[config.mk]
export PLATFORM = asap7
export DESIGN_NAME = alarm_sequencer_flat
export DESIGN_NICKNAME = d
export VERILOG_FILES = /design/src/rtl/alarm_sequencer_if.sv /design/src/rtl/alarm_sequencer.sv /design/src/flat_wrapper.sv
export SDC_FILE = /design/constraint.sdc
export NUM_CORES = 1
export LEC_CHECK = 0
export ABC_CLOCK_PERIOD_IN_PS = 425
export BUFFER_PORTS_ARGS = -buffer_cell BUFx2_ASAP7_75t_R
export CAP_MARGIN = 20
export CORE_ASPECT_RATIO = 0.6
export CORE_MARGIN = 1.5
export CORE_UTILIZATION = 48
export CORNER = WC
export DETAILED_ROUTE_END_ITERATION = 10
export PLACE_DENSITY = 0.76
export SETUP_SLACK_MARGIN = 2.0
export SYNTH_ARGS = -nofsm -noshare
export SYNTH_HDL_FRONTEND = slang
export SYNTH_SLANG_ARGS = --single-unit
export TNS_END_PERCENT = 100
[constraint.sdc]
# times in ps, capacitances in fF
create_clock -name clk -period 425 [get_ports clk]
set_clock_uncertainty 20 [all_clocks]
set_input_delay 0 -clock clk [delete_from_list [all_inputs] [get_ports clk]]
set_output_delay 0 -clock clk [all_outputs]
set_load 1 [all_outputs]
[src/rtl/alarm_sequencer_if.sv]
// ---------------------------------------------------------------------------
// alarm_sequencer_if
//   Bundles the alarm sequencer's control inputs and status outputs. Clock and
//   reset stay as plain ports on the sequencer.
//
//   master : the side that drives ticks, switches, times and button pulses,
//            and observes the sequencer status.
//   slave  : the sequencer itself.
//
//   Signals
//     tick_1hz     one-clk pulse once per second
//     alarm_en     alarm enable switch (level)
//     current      current time, HHMM packed BCD
//     alarm        alarm time, HHMM packed BCD
//     push_m       stop request, one-clk pulse
//     push_snooze  snooze request, one-clk pulse
//     game_done    minigame success, one-clk pulse
//     alarm_state  FSM state encoding
//     ring         buzzer/LED enable
//     game_en      minigame enable
//     snooze_cnt   snoozes taken in the current alarm event
//     sec_left     seconds remaining on the active timer
// ---------------------------------------------------------------------------
interface alarm_sequencer_if;
  logic        tick_1hz;
  logic        alarm_en;
  logic [15:0] current;
  logic [15:0] alarm;
  logic        push_m;
  logic        push_snooze;
  logic        game_done;
  logic [2:0]  alarm_state;
  logic        ring;
  logic        game_en;
  logic [1:0]  snooze_cnt;
  logic [7:0]  sec_left;

  modport master (
    output tick_1hz, alarm_en, current, alarm, push_m, push_snooze, game_done,
    input  alarm_state, ring, game_en, snooze_cnt, sec_left
  );

  modport slave (
    input  tick_1hz, alarm_en, current, alarm, push_m, push_snooze, game_done,
    output alarm_state, ring, game_en, snooze_cnt, sec_left
  );
endinterface

[src/rtl/alarm_sequencer.sv]
// ---------------------------------------------------------------------------
// alarm_sequencer
//   Alarm clock sequencer: arms on the enable switch, rings when the current
//   time first becomes equal to the alarm time, supports a bounded number of
//   snoozes (manual or automatic on ring timeout), and requires a minigame to
//   be completed to stop the alarm for good.
//
//   Ports
//     clk    sole clock, rising edge
//     reset  asynchronous, active-low reset
//     bus    alarm_sequencer_if.slave (inputs, status outputs)
//
//   State | meaning
//   ------+-----------------------------------------------------------------
//   IDLE  | alarm disabled, all outputs quiet
//   ARMED | waiting for a rising edge of (current == alarm)
//   RING  | buzzer on, ring timeout running
//   GAME  | minigame enabled, game timeout running
//   SNOOZE| buzzer off, snooze countdown running
// ---------------------------------------------------------------------------
module alarm_sequencer #(
  parameter logic [7:0] SNOOZE_SEC   = 8'd5,
  parameter logic [1:0] MAX_SNOOZE   = 2'd3,
  parameter logic [7:0] RING_TIMEOUT = 8'd10,
  parameter logic [7:0] GAME_TIMEOUT = 8'd30
) (
  input logic                clk,
  input logic                reset,
  alarm_sequencer_if.slave   bus
);

  typedef enum logic [2:0] {
    ST_IDLE   = 3'b000,
    ST_ARMED  = 3'b001,
    ST_RING   = 3'b010,
    ST_GAME   = 3'b011,
    ST_SNOOZE = 3'b100
  } alarm_state_e;

  alarm_state_e state_q;
  logic         ring_q;
  logic         game_en_q;
  logic [1:0]   snooze_cnt_q;
  logic [7:0]   sec_left_q;
  logic         match_d;

  logic         match;
  logic         match_rise;
  logic         expiry;
  logic         snooze_ok;
  logic [7:0]   sec_dec;

  assign match      = (bus.current == bus.alarm);
  assign match_rise = match & ~match_d;
  // Terminal count: the tick that takes the timer from 1 to 0.
  assign expiry     = bus.tick_1hz & (sec_left_q == 8'd1);
  assign snooze_ok  = (snooze_cnt_q < MAX_SNOOZE);
  assign sec_dec    = (bus.tick_1hz && sec_left_q != 8'd0) ? (sec_left_q - 8'd1)
                                                           : sec_left_q;

  // match_d resets high so that releasing reset while current == alarm does
  // not look like a fresh match edge.
  always_ff @(posedge clk or negedge reset) begin
    if (!reset) begin
      match_d <= 1'b1;
    end else begin
      match_d <= match;
    end
  end

  always_ff @(posedge clk or negedge reset) begin
    if (!reset) begin
      state_q      <= ST_IDLE;
      ring_q       <= 1'b0;
      game_en_q    <= 1'b0;
      snooze_cnt_q <= 2'd0;
      sec_left_q   <= 8'd0;
    end else if (!bus.alarm_en) begin
      state_q      <= ST_IDLE;
      ring_q       <= 1'b0;
      game_en_q    <= 1'b0;
      snooze_cnt_q <= 2'd0;
      sec_left_q   <= 8'd0;
    end else begin
      case (state_q)
        ST_IDLE: begin
          state_q   <= ST_ARMED;
          ring_q    <= 1'b0;
          game_en_q <= 1'b0;
        end

        ST_ARMED: begin
          if (match_rise) begin
            state_q    <= ST_RING;
            ring_q     <= 1'b1;
            sec_left_q <= RING_TIMEOUT;
          end
        end

        ST_RING: begin
          if (bus.push_m) begin
            state_q    <= ST_GAME;
            ring_q     <= 1'b0;
            game_en_q  <= 1'b1;
            sec_left_q <= GAME_TIMEOUT;
          end else if ((bus.push_snooze || expiry) && snooze_ok) begin
            state_q      <= ST_SNOOZE;
            ring_q       <= 1'b0;
            snooze_cnt_q <= snooze_cnt_q + 2'd1;
            sec_left_q   <= SNOOZE_SEC;
          end else if (expiry) begin
            // Snoozes exhausted: keep ringing with a fresh timeout.
            sec_left_q <= RING_TIMEOUT;
          end else begin
            sec_left_q <= sec_dec;
          end
        end

        ST_SNOOZE: begin
          if (bus.push_m) begin
            state_q    <= ST_GAME;
            game_en_q  <= 1'b1;
            sec_left_q <= GAME_TIMEOUT;
          end else if (expiry) begin
            state_q    <= ST_RING;
            ring_q     <= 1'b1;
            sec_left_q <= RING_TIMEOUT;
          end else begin
            sec_left_q <= sec_dec;
          end
        end

        ST_GAME: begin
          if (bus.game_done) begin
            state_q      <= ST_ARMED;
            game_en_q    <= 1'b0;
            snooze_cnt_q <= 2'd0;
            sec_left_q   <= 8'd0;
          end else if (expiry) begin
            state_q    <= ST_RING;
            game_en_q  <= 1'b0;
            ring_q     <= 1'b1;
            sec_left_q <= RING_TIMEOUT;
          end else begin
            sec_left_q <= sec_dec;
          end
        end

        default: begin
          state_q      <= ST_IDLE;
          ring_q       <= 1'b0;
          game_en_q    <= 1'b0;
          snooze_cnt_q <= 2'd0;
          sec_left_q   <= 8'd0;
        end
      endcase
    end
  end

  assign bus.alarm_state = state_q;
  assign bus.ring        = ring_q;
  assign bus.game_en     = game_en_q;
  assign bus.snooze_cnt  = snooze_cnt_q;
  assign bus.sec_left    = sec_left_q;

endmodule

[src/flat_wrapper.sv]
// flat-port wrapper written by rule: the top's interface ports become plain ports
module alarm_sequencer_flat 
#(
  parameter logic [7:0] SNOOZE_SEC   = 8'd5,
  parameter logic [1:0] MAX_SNOOZE   = 2'd3,
  parameter logic [7:0] RING_TIMEOUT = 8'd10,
  parameter logic [7:0] GAME_TIMEOUT = 8'd30
)
  (clk, reset, bus_tick_1hz, bus_alarm_en, bus_current, bus_alarm, bus_push_m, bus_push_snooze, bus_game_done, bus_alarm_state, bus_ring, bus_game_en, bus_snooze_cnt, bus_sec_left);
  alarm_sequencer_if bus_i ();
  input logic clk;
  input logic reset;
  input wire logic [$bits(bus_i.tick_1hz)-1:0] bus_tick_1hz;
  input wire logic [$bits(bus_i.alarm_en)-1:0] bus_alarm_en;
  input wire logic [$bits(bus_i.current)-1:0] bus_current;
  input wire logic [$bits(bus_i.alarm)-1:0] bus_alarm;
  input wire logic [$bits(bus_i.push_m)-1:0] bus_push_m;
  input wire logic [$bits(bus_i.push_snooze)-1:0] bus_push_snooze;
  input wire logic [$bits(bus_i.game_done)-1:0] bus_game_done;
  output wire logic [$bits(bus_i.alarm_state)-1:0] bus_alarm_state;
  output wire logic [$bits(bus_i.ring)-1:0] bus_ring;
  output wire logic [$bits(bus_i.game_en)-1:0] bus_game_en;
  output wire logic [$bits(bus_i.snooze_cnt)-1:0] bus_snooze_cnt;
  output wire logic [$bits(bus_i.sec_left)-1:0] bus_sec_left;
  assign bus_i.tick_1hz = bus_tick_1hz;
  assign bus_i.alarm_en = bus_alarm_en;
  assign bus_i.current = bus_current;
  assign bus_i.alarm = bus_alarm;
  assign bus_i.push_m = bus_push_m;
  assign bus_i.push_snooze = bus_push_snooze;
  assign bus_i.game_done = bus_game_done;
  assign bus_alarm_state = bus_i.alarm_state;
  assign bus_ring = bus_i.ring;
  assign bus_game_en = bus_i.game_en;
  assign bus_snooze_cnt = bus_i.snooze_cnt;
  assign bus_sec_left = bus_i.sec_left;
  alarm_sequencer #(.SNOOZE_SEC(SNOOZE_SEC), .MAX_SNOOZE(MAX_SNOOZE), .RING_TIMEOUT(RING_TIMEOUT), .GAME_TIMEOUT(GAME_TIMEOUT)) u_core (.clk(clk), .reset(reset), .bus(bus_i));
endmodule
==> impl_metrics.env, run 1 <==
export IMPL_die_area_um2=102.5
export IMPL_path_class="reg2reg"
export IMPL_start_util_pct=51.38
export IMPL_violations="setup timing"
export IMPL_drcViolationCount=0
export IMPL_cts_tree="built"
export IMPL_grt_usage_pct=7.382
export IMPL_synth_area_um2=23.91
export IMPL_cts_root_buf="BUFx2"
export IMPL_synth_top_cell_by_area="DFFASRHQNx1"
export IMPL_min_period_ps=426.0
export IMPL_synthSimpleGateAreaFrac_pct=29.45
export IMPL_worstPathMaxFanout=3
export IMPL_ys_seq_elements=16
export IMPL_clk_latency_ps=67
export IMPL_yosys_area_top_type_share_pct=25.37
export IMPL_path_clk_slew_ps=47
export IMPL_place_gp_congestion=0.5633
export IMPL_die_x_um=12.11
export IMPL_netlist_top_cells_area="DFFASRHQNx1 25%, XOR2x2 6.0%, AO21x1 5.5%"
export IMPL_cts_buffers=3
export IMPL_hpwl_um=505.2
export IMPL_drv_slew=0
export IMPL_maxCapViolations=0
export IMPL_nNetsFinal=329
export IMPL_synthCells=189
export IMPL_hold_viol=0
export IMPL_postRouteAntennaNets=0
export IMPL_drive_gt1_share_pct=55.71
export IMPL_max_freq_mhz=2347
export IMPL_ys_seq_area_share_pct=25.37
export IMPL_place_area_um2=30.24
export IMPL_crit_path_start_kind="register"
export IMPL_synth_flop_cell="DFFASRHQNx1"
export IMPL_avgSynthCellArea_um2=0.1265
export IMPL_rsz0062_at_grt="yes"
export IMPL_rr_worst_depth=6
export IMPL_setup_slack_ps=-0.9935
export IMPL_fin_area_um2=32.24
export IMPL_viasPerCell=6.844
export IMPL_power_density_nw_per_um2=6906
export IMPL_grt_overflow_total=0
export IMPL_synth_compound_area_share_pct=23.84
export IMPL_arrival_ps=446
export IMPL_worstReg2RegStart="u_core.bus.snooze_cnt[1]"
export IMPL_slew_headroom_pct=63.72
export IMPL_reg2reg_to="u_core.bus.ring"
export IMPL_worst_pin_slew_ps=116.1
export IMPL_min_from="bus_game_done"
export IMPL_crit_required_ps=445
export IMPL_final_util_pct=69.27
export IMPL_pre_cts_ws_ps=-4.130
export IMPL_drtIter0Drc=80
export IMPL_num_rows=19
export IMPL_yosys_warnings=1
export IMPL_peakVddDrop_mv=3.395
export IMPL_final_common_cell="BUFx2"
export IMPL_cts_path_max_buffers=2
export IMPL_whs_ps=6.226
export IMPL_syn2layout_area_growth_pct=34.82
export IMPL_end_kind="register"
export IMPL_leakagePower_nw=391.4
export IMPL_n_antenna_cell=0
export IMPL_cts_max_level=1
export IMPL_synth_xor_area_share_pct=11.40
export IMPL_layout_common_cells="89 x BUFx2, 16 x DFFASRHQNx1, 16 x TIEHIx1, 15 x INVx1, 15 x AO21x1"
export IMPL_portBuffers=53
export IMPL_hold_class="in2reg"
export IMPL_min_period_over_period_pct=100.2
export IMPL_ios=54
export IMPL_synth_comb_area_leader="simple AND/OR/NAND/NOR gates"
export IMPL_cts_sinks=16
export IMPL_setup_viol=1
export IMPL_synth_fa_ha_area_share_pct=0.5488
export IMPL_ys_async_sr_fraction_pct=100.0
export IMPL_r2r_slack_ps=-1
export IMPL_die_height_um=8.467
export IMPL_hold_depth=5
export IMPL_outcome="finished with violations"
export IMPL_first_global_vias=1993
export IMPL_hold_end="u_core.bus.game_en"
export IMPL_vias=2238
export IMPL_grt_first_pass_wirelength_um=971
export IMPL_core_um2=46.54
export IMPL_wirelength_um=621
export IMPL_wl_per_cell_um=1.899
export IMPL_grt_max_degree=17
export IMPL_ys_types=39
export IMPL_firstDrtPassIters=4
-- final cells by class --
type / instances / area [um2]
clock buffer: 4 / 0.3937
multi-input combinational: 141 / 16.05
inverter: 20 / 0.9477
sequential: 16 / 6.065
fill: 264 / 14.30
timing repair buffer: 92 / 6.969
tie: 16 / 0.6998
tap: 38 / 1.108
-- per-layer routing --
metal | track usage (%) | vias up | routed length (um)
M6 | 0 | 0 | 0
M2 | 19.03 | 1130 | 230
M7 | 0 | - | 0
M1 | - | 843 | -
M4 | 3.313 | 38 | 113
M3 | 11.62 | 227 | 241
M5 | 2.291 | 0 | 35
-- critical path: stages, from the launching register on --
cell	delay [ps]
DFFASRHQNx1	107
OR2x6	49
AND5x2	45
OR5x2	89
AO21x1	39
AND2x2	33
AOI21x1	17
-- kinds of logic (layout without fill, tap and decap cells) --
| kind of cell | after synthesis | after routing |
|---|---|---|
| buffers and inverters | 31 | 116 |
| flip-flops | 16 | 16 |
| AND/OR/NAND/NOR | 72 | 72 |
| adder cells (fa/ha/maj) | 1 | 1 |
| other | 1 | 16 |
| XOR/XNOR | 17 | 17 |
| AO/OA/AOI/OAI | 51 | 51 |
-- state kept, by name, summed over array words and instances, names as in the netlist --
| register | count |
|---|---|
| u_core.match_d | 1 |
| u_core.bus.ring | 1 |
| u_core.bus.snooze_cnt | 2 |
| u_core.bus.game_en | 1 |
| u_core.bus.sec_left | 8 |
| u_core.bus.alarm_state | 3 |
-- how the worst max path moves through the flow --
stage	startpoint	end	slack, ps	cells after the start
2_1_floorplan	u_core.bus.sec_left[6]	u_core.bus.sec_left[3]	-28	7
3_3_place_gp	u_core.bus.snooze_cnt[0]	u_core.bus.ring	4	6
3_5_place_dp	u_core.bus.snooze_cnt[0]	u_core.bus.ring	-4	6
4_1_cts	u_core.bus.sec_left[5]	u_core.bus.snooze_cnt[1]	3	6
5_1_grt	u_core.bus.snooze_cnt[1]	u_core.bus.ring	-12	6
6_report	u_core.bus.snooze_cnt[1]	u_core.bus.ring	-1	6
-- timing repair --
action	4_1_cts	5_1_grt
resized for setup	2	6
pin swaps	4	2
hold buffers	8	0
setup buffers	3	4
endpoints found under the hold margin	26	0
endpoints found under the setup margin	4	8
-- Yosys cell counts, types with 2 or more instances --
cell / n
DFFASRHQNx1: 16
INVx1: 16
AO21x1: 15
AND3x1: 12
AND2x2: 11
NAND2x1: 11
OA21x2: 11
XOR2x2: 9
NOR2x1: 8
OR3x1: 8
XNOR2x2: 8
AND4x1: 6
AOI21x1: 5
OA211x2: 5
INVx2: 4
OAI21x1: 4
AO22x1: 3
AO32x1: 3
BUFx2: 3
BUFx5: 3
BUFx6f: 3
OR2x2: 3
OR4x1: 3
AND4x2: 2
NAND3x1: 2
OR2x4: 2
-- per-stage QoR --
stage,instances,power [mW],setup TNS [ps]
final,327,0.2226,-0.9935
after global placement,308,0.1858,0
after global routing,327,0.2315,-37.64
after detailed placement,308,0.1864,-4.130
after floorplan,204,0.1539,-155.5
after CTS,323,0.2116,0
-- power breakdown --
group          leakage (nW)  switching [mW]  internal [mW]
combinational           355          0.0788         0.0817
sequential             30.6         0.00397         0.0340
clock                  6.13          0.0118         0.0118
Power figures use the tool's default switching activity.
==> inputs of run 2 (changes only) <==
--- a/config.mk
+++ b/config.mk
@@ -5,15 +5,15 @@
 export SDC_FILE = /design/constraint.sdc
 export NUM_CORES = 1
 export LEC_CHECK = 0
-export ABC_CLOCK_PERIOD_IN_PS = 425
+export ABC_CLOCK_PERIOD_IN_PS = 499
 export BUFFER_PORTS_ARGS = -buffer_cell BUFx2_ASAP7_75t_R
 export CAP_MARGIN = 20
 export CORE_ASPECT_RATIO = 0.6
 export CORE_MARGIN = 1.5
-export CORE_UTILIZATION = 48
+export CORE_UTILIZATION = 58
 export CORNER = WC
 export DETAILED_ROUTE_END_ITERATION = 10
-export PLACE_DENSITY = 0.76
+export PLACE_DENSITY = 0.86
 export SETUP_SLACK_MARGIN = 2.0
 export SYNTH_ARGS = -nofsm -noshare
 export SYNTH_HDL_FRONTEND = slang
==> constraint.sdc (replaced) <==
# times in ps, capacitances in fF
create_clock -name clk -period 499 [get_ports clk]
set_clock_uncertainty 20 [all_clocks]
set_input_delay 124.75 -clock clk [delete_from_list [all_inputs] [get_ports clk]]
set_output_delay 124.75 -clock clk [all_outputs]
set_load 1 [all_outputs]
==> impl_metrics.env, run 2 (synthesis gave the netlist of run 1 again) <==
export IMPL_firstDrtPassIters=4
export IMPL_cts_max_level=1
export IMPL_final_seq_area_um2=6.065
export IMPL_ios=54
export IMPL_viasPerCell=7.017
export IMPL_reg2reg_to="u_core.bus.sec_left[1]"
export IMPL_clk_latency_ps=66
export IMPL_slew_headroom_pct=62.86
export IMPL_drive_gt1_share_pct=49.24
export IMPL_outcome="finished clean"
export IMPL_min_period_ps=470.0
export IMPL_die_area_um2=90.01
export IMPL_start_util_pct=63.05
export IMPL_wl_per_cell_um=1.919
export IMPL_instances_no_fill=296
export IMPL_dp_cells=292
export IMPL_power_density_nw_per_um2=5674
export IMPL_r2r_slack_ps=29
export IMPL_cts_buffers=3
export IMPL_first_global_vias=1939
export IMPL_grt_first_pass_wirelength_um=901
export IMPL_nNetsFinal=302
export IMPL_path_clk_slew_ps=45
export IMPL_cts_resized=0
export IMPL_place_area_um2=29.03
export IMPL_fin_area_um2=29.42
export IMPL_drtIter0Drc=41
export IMPL_grt_overflow_total=0
export IMPL_rsz0062_at_grt="no"
export IMPL_hold_buffers=0
export IMPL_layout_common_cells="68 x BUFx2, 16 x INVx1, 16 x DFFASRHQNx1, 16 x TIEHIx1, 15 x AO21x1"
export IMPL_worstPathMaxFanout=6
export IMPL_maxCapViolations=0
export IMPL_num_rows=17
export IMPL_die_height_um=7.973
export IMPL_hpwl_um=477.4
export IMPL_hold_class="in2async"
export IMPL_cts_tree="built"
export IMPL_drcViolationCount=0
export IMPL_end_kind="register"
export IMPL_postRouteAntennaNets=0
export IMPL_n_antenna_cell=0
export IMPL_cts_setup_buffers=0
export IMPL_cts_path_max_buffers=2
export IMPL_portBuffers=53
export IMPL_cts_root_buf="BUFx2"
export IMPL_hold_viol=0
export IMPL_largest_reg_flops=8
export IMPL_final_common_cell="BUFx2"
export IMPL_place_gp_congestion=0.5714
export IMPL_crit_path_start_kind="register"
export IMPL_grt_usage_pct=7.991
export IMPL_path_class="reg2reg"
export IMPL_min_period_over_period_pct=94.18
export IMPL_fillers=204
export IMPL_syn2layout_area_growth_pct=23.05
export IMPL_wirelength_um=568
export IMPL_core_um2=37.92
export IMPL_leakagePower_nw=338.9
export IMPL_crit_required_ps=520
export IMPL_drv_slew=0
export IMPL_rr_worst_depth=6
export IMPL_setup_viol=0
export IMPL_arrival_ps=491
export IMPL_peakVddDrop_mv=2.048
export IMPL_multi_input_area_um2=15.60
export IMPL_crit_start="u_core.bus.sec_left[4]"
export IMPL_worst_pin_slew_ps=118.9
export IMPL_grt_max_degree=17
export IMPL_vias=2077
export IMPL_max_freq_mhz=2128
export IMPL_cts_sinks=16
export IMPL_worstReg2RegStart="u_core.bus.sec_left[4]"
export IMPL_setup_tns_ps=0
export IMPL_die_x_um=11.29
## run 2: changes by cell type in the layout (fill, tap and decap cells not counted), sizes merged
cell  previous run  this run
BUF             96        69
## run 2: cell type report
class / count / area share [%]
inverters: 20 / 3.171
clock buffers: 4 / 1.338
well taps: 34 / 3.370
repair buffers: 65 / 16.11
flip-flops and latches: 16 / 20.61
tie cells: 16 / 2.379
multi-input cells: 141 / 53.02
## run 2: critical path: stages, from the launching register on
cell,delay [ps]
DFFASRHQNx1,111
AND4x2,79
NAND2x1,33
OR3x1,72
OA211x2,72
OAI21x1,19
AO32x1,38
## run 2: how the worst max path moves through the flow
stage	cells past startpoint	slack [ps]	end
after floorplan	7	38	u_core.bus.sec_left[1]
after global placement	7	27	u_core.bus.sec_left[3]
after detailed placement	7	23	u_core.bus.sec_left[3]
after CTS	3	34	bus_alarm_state[1]
after global routing	6	19	u_core.bus.sec_left[3]
final	6	29	u_core.bus.sec_left[1]
## run 2: where the power goes
part           internal (mW)  total [mW]  switching [mW]  leakage, nW
logic                 0.0547       0.113          0.0577          302
registers             0.0290      0.0343         0.00533         30.6
clock network         0.0101      0.0199         0.00984         6.13
## run 2: stage by stage
step	setup WS [ps]	hold WS [ps]	util, %	total power [mW]
global route	19.26	42.46	77.59	0.1729
CTS	34.20	45.13	77.59	0.1660
detailed placement	23.04	87.21	76.55	0.1462
finish	29.03	44.04	77.59	0.1669
floorplan	37.73	61.91	-	0.1283
global placement	26.72	83.50	76.55	0.1455
## run 2: routing by layer
layer | wire [um] | vias to the layer above | track usage (%)
M1 | - | 790 | -
M2 | 204 | 1038 | 18.78
M3 | 221 | 203 | 13.48
M4 | 107 | 46 | 4.389
M5 | 34 | 0 | 2.671
M6 | 0 | 0 | 0
M7 | 0 | - | 0
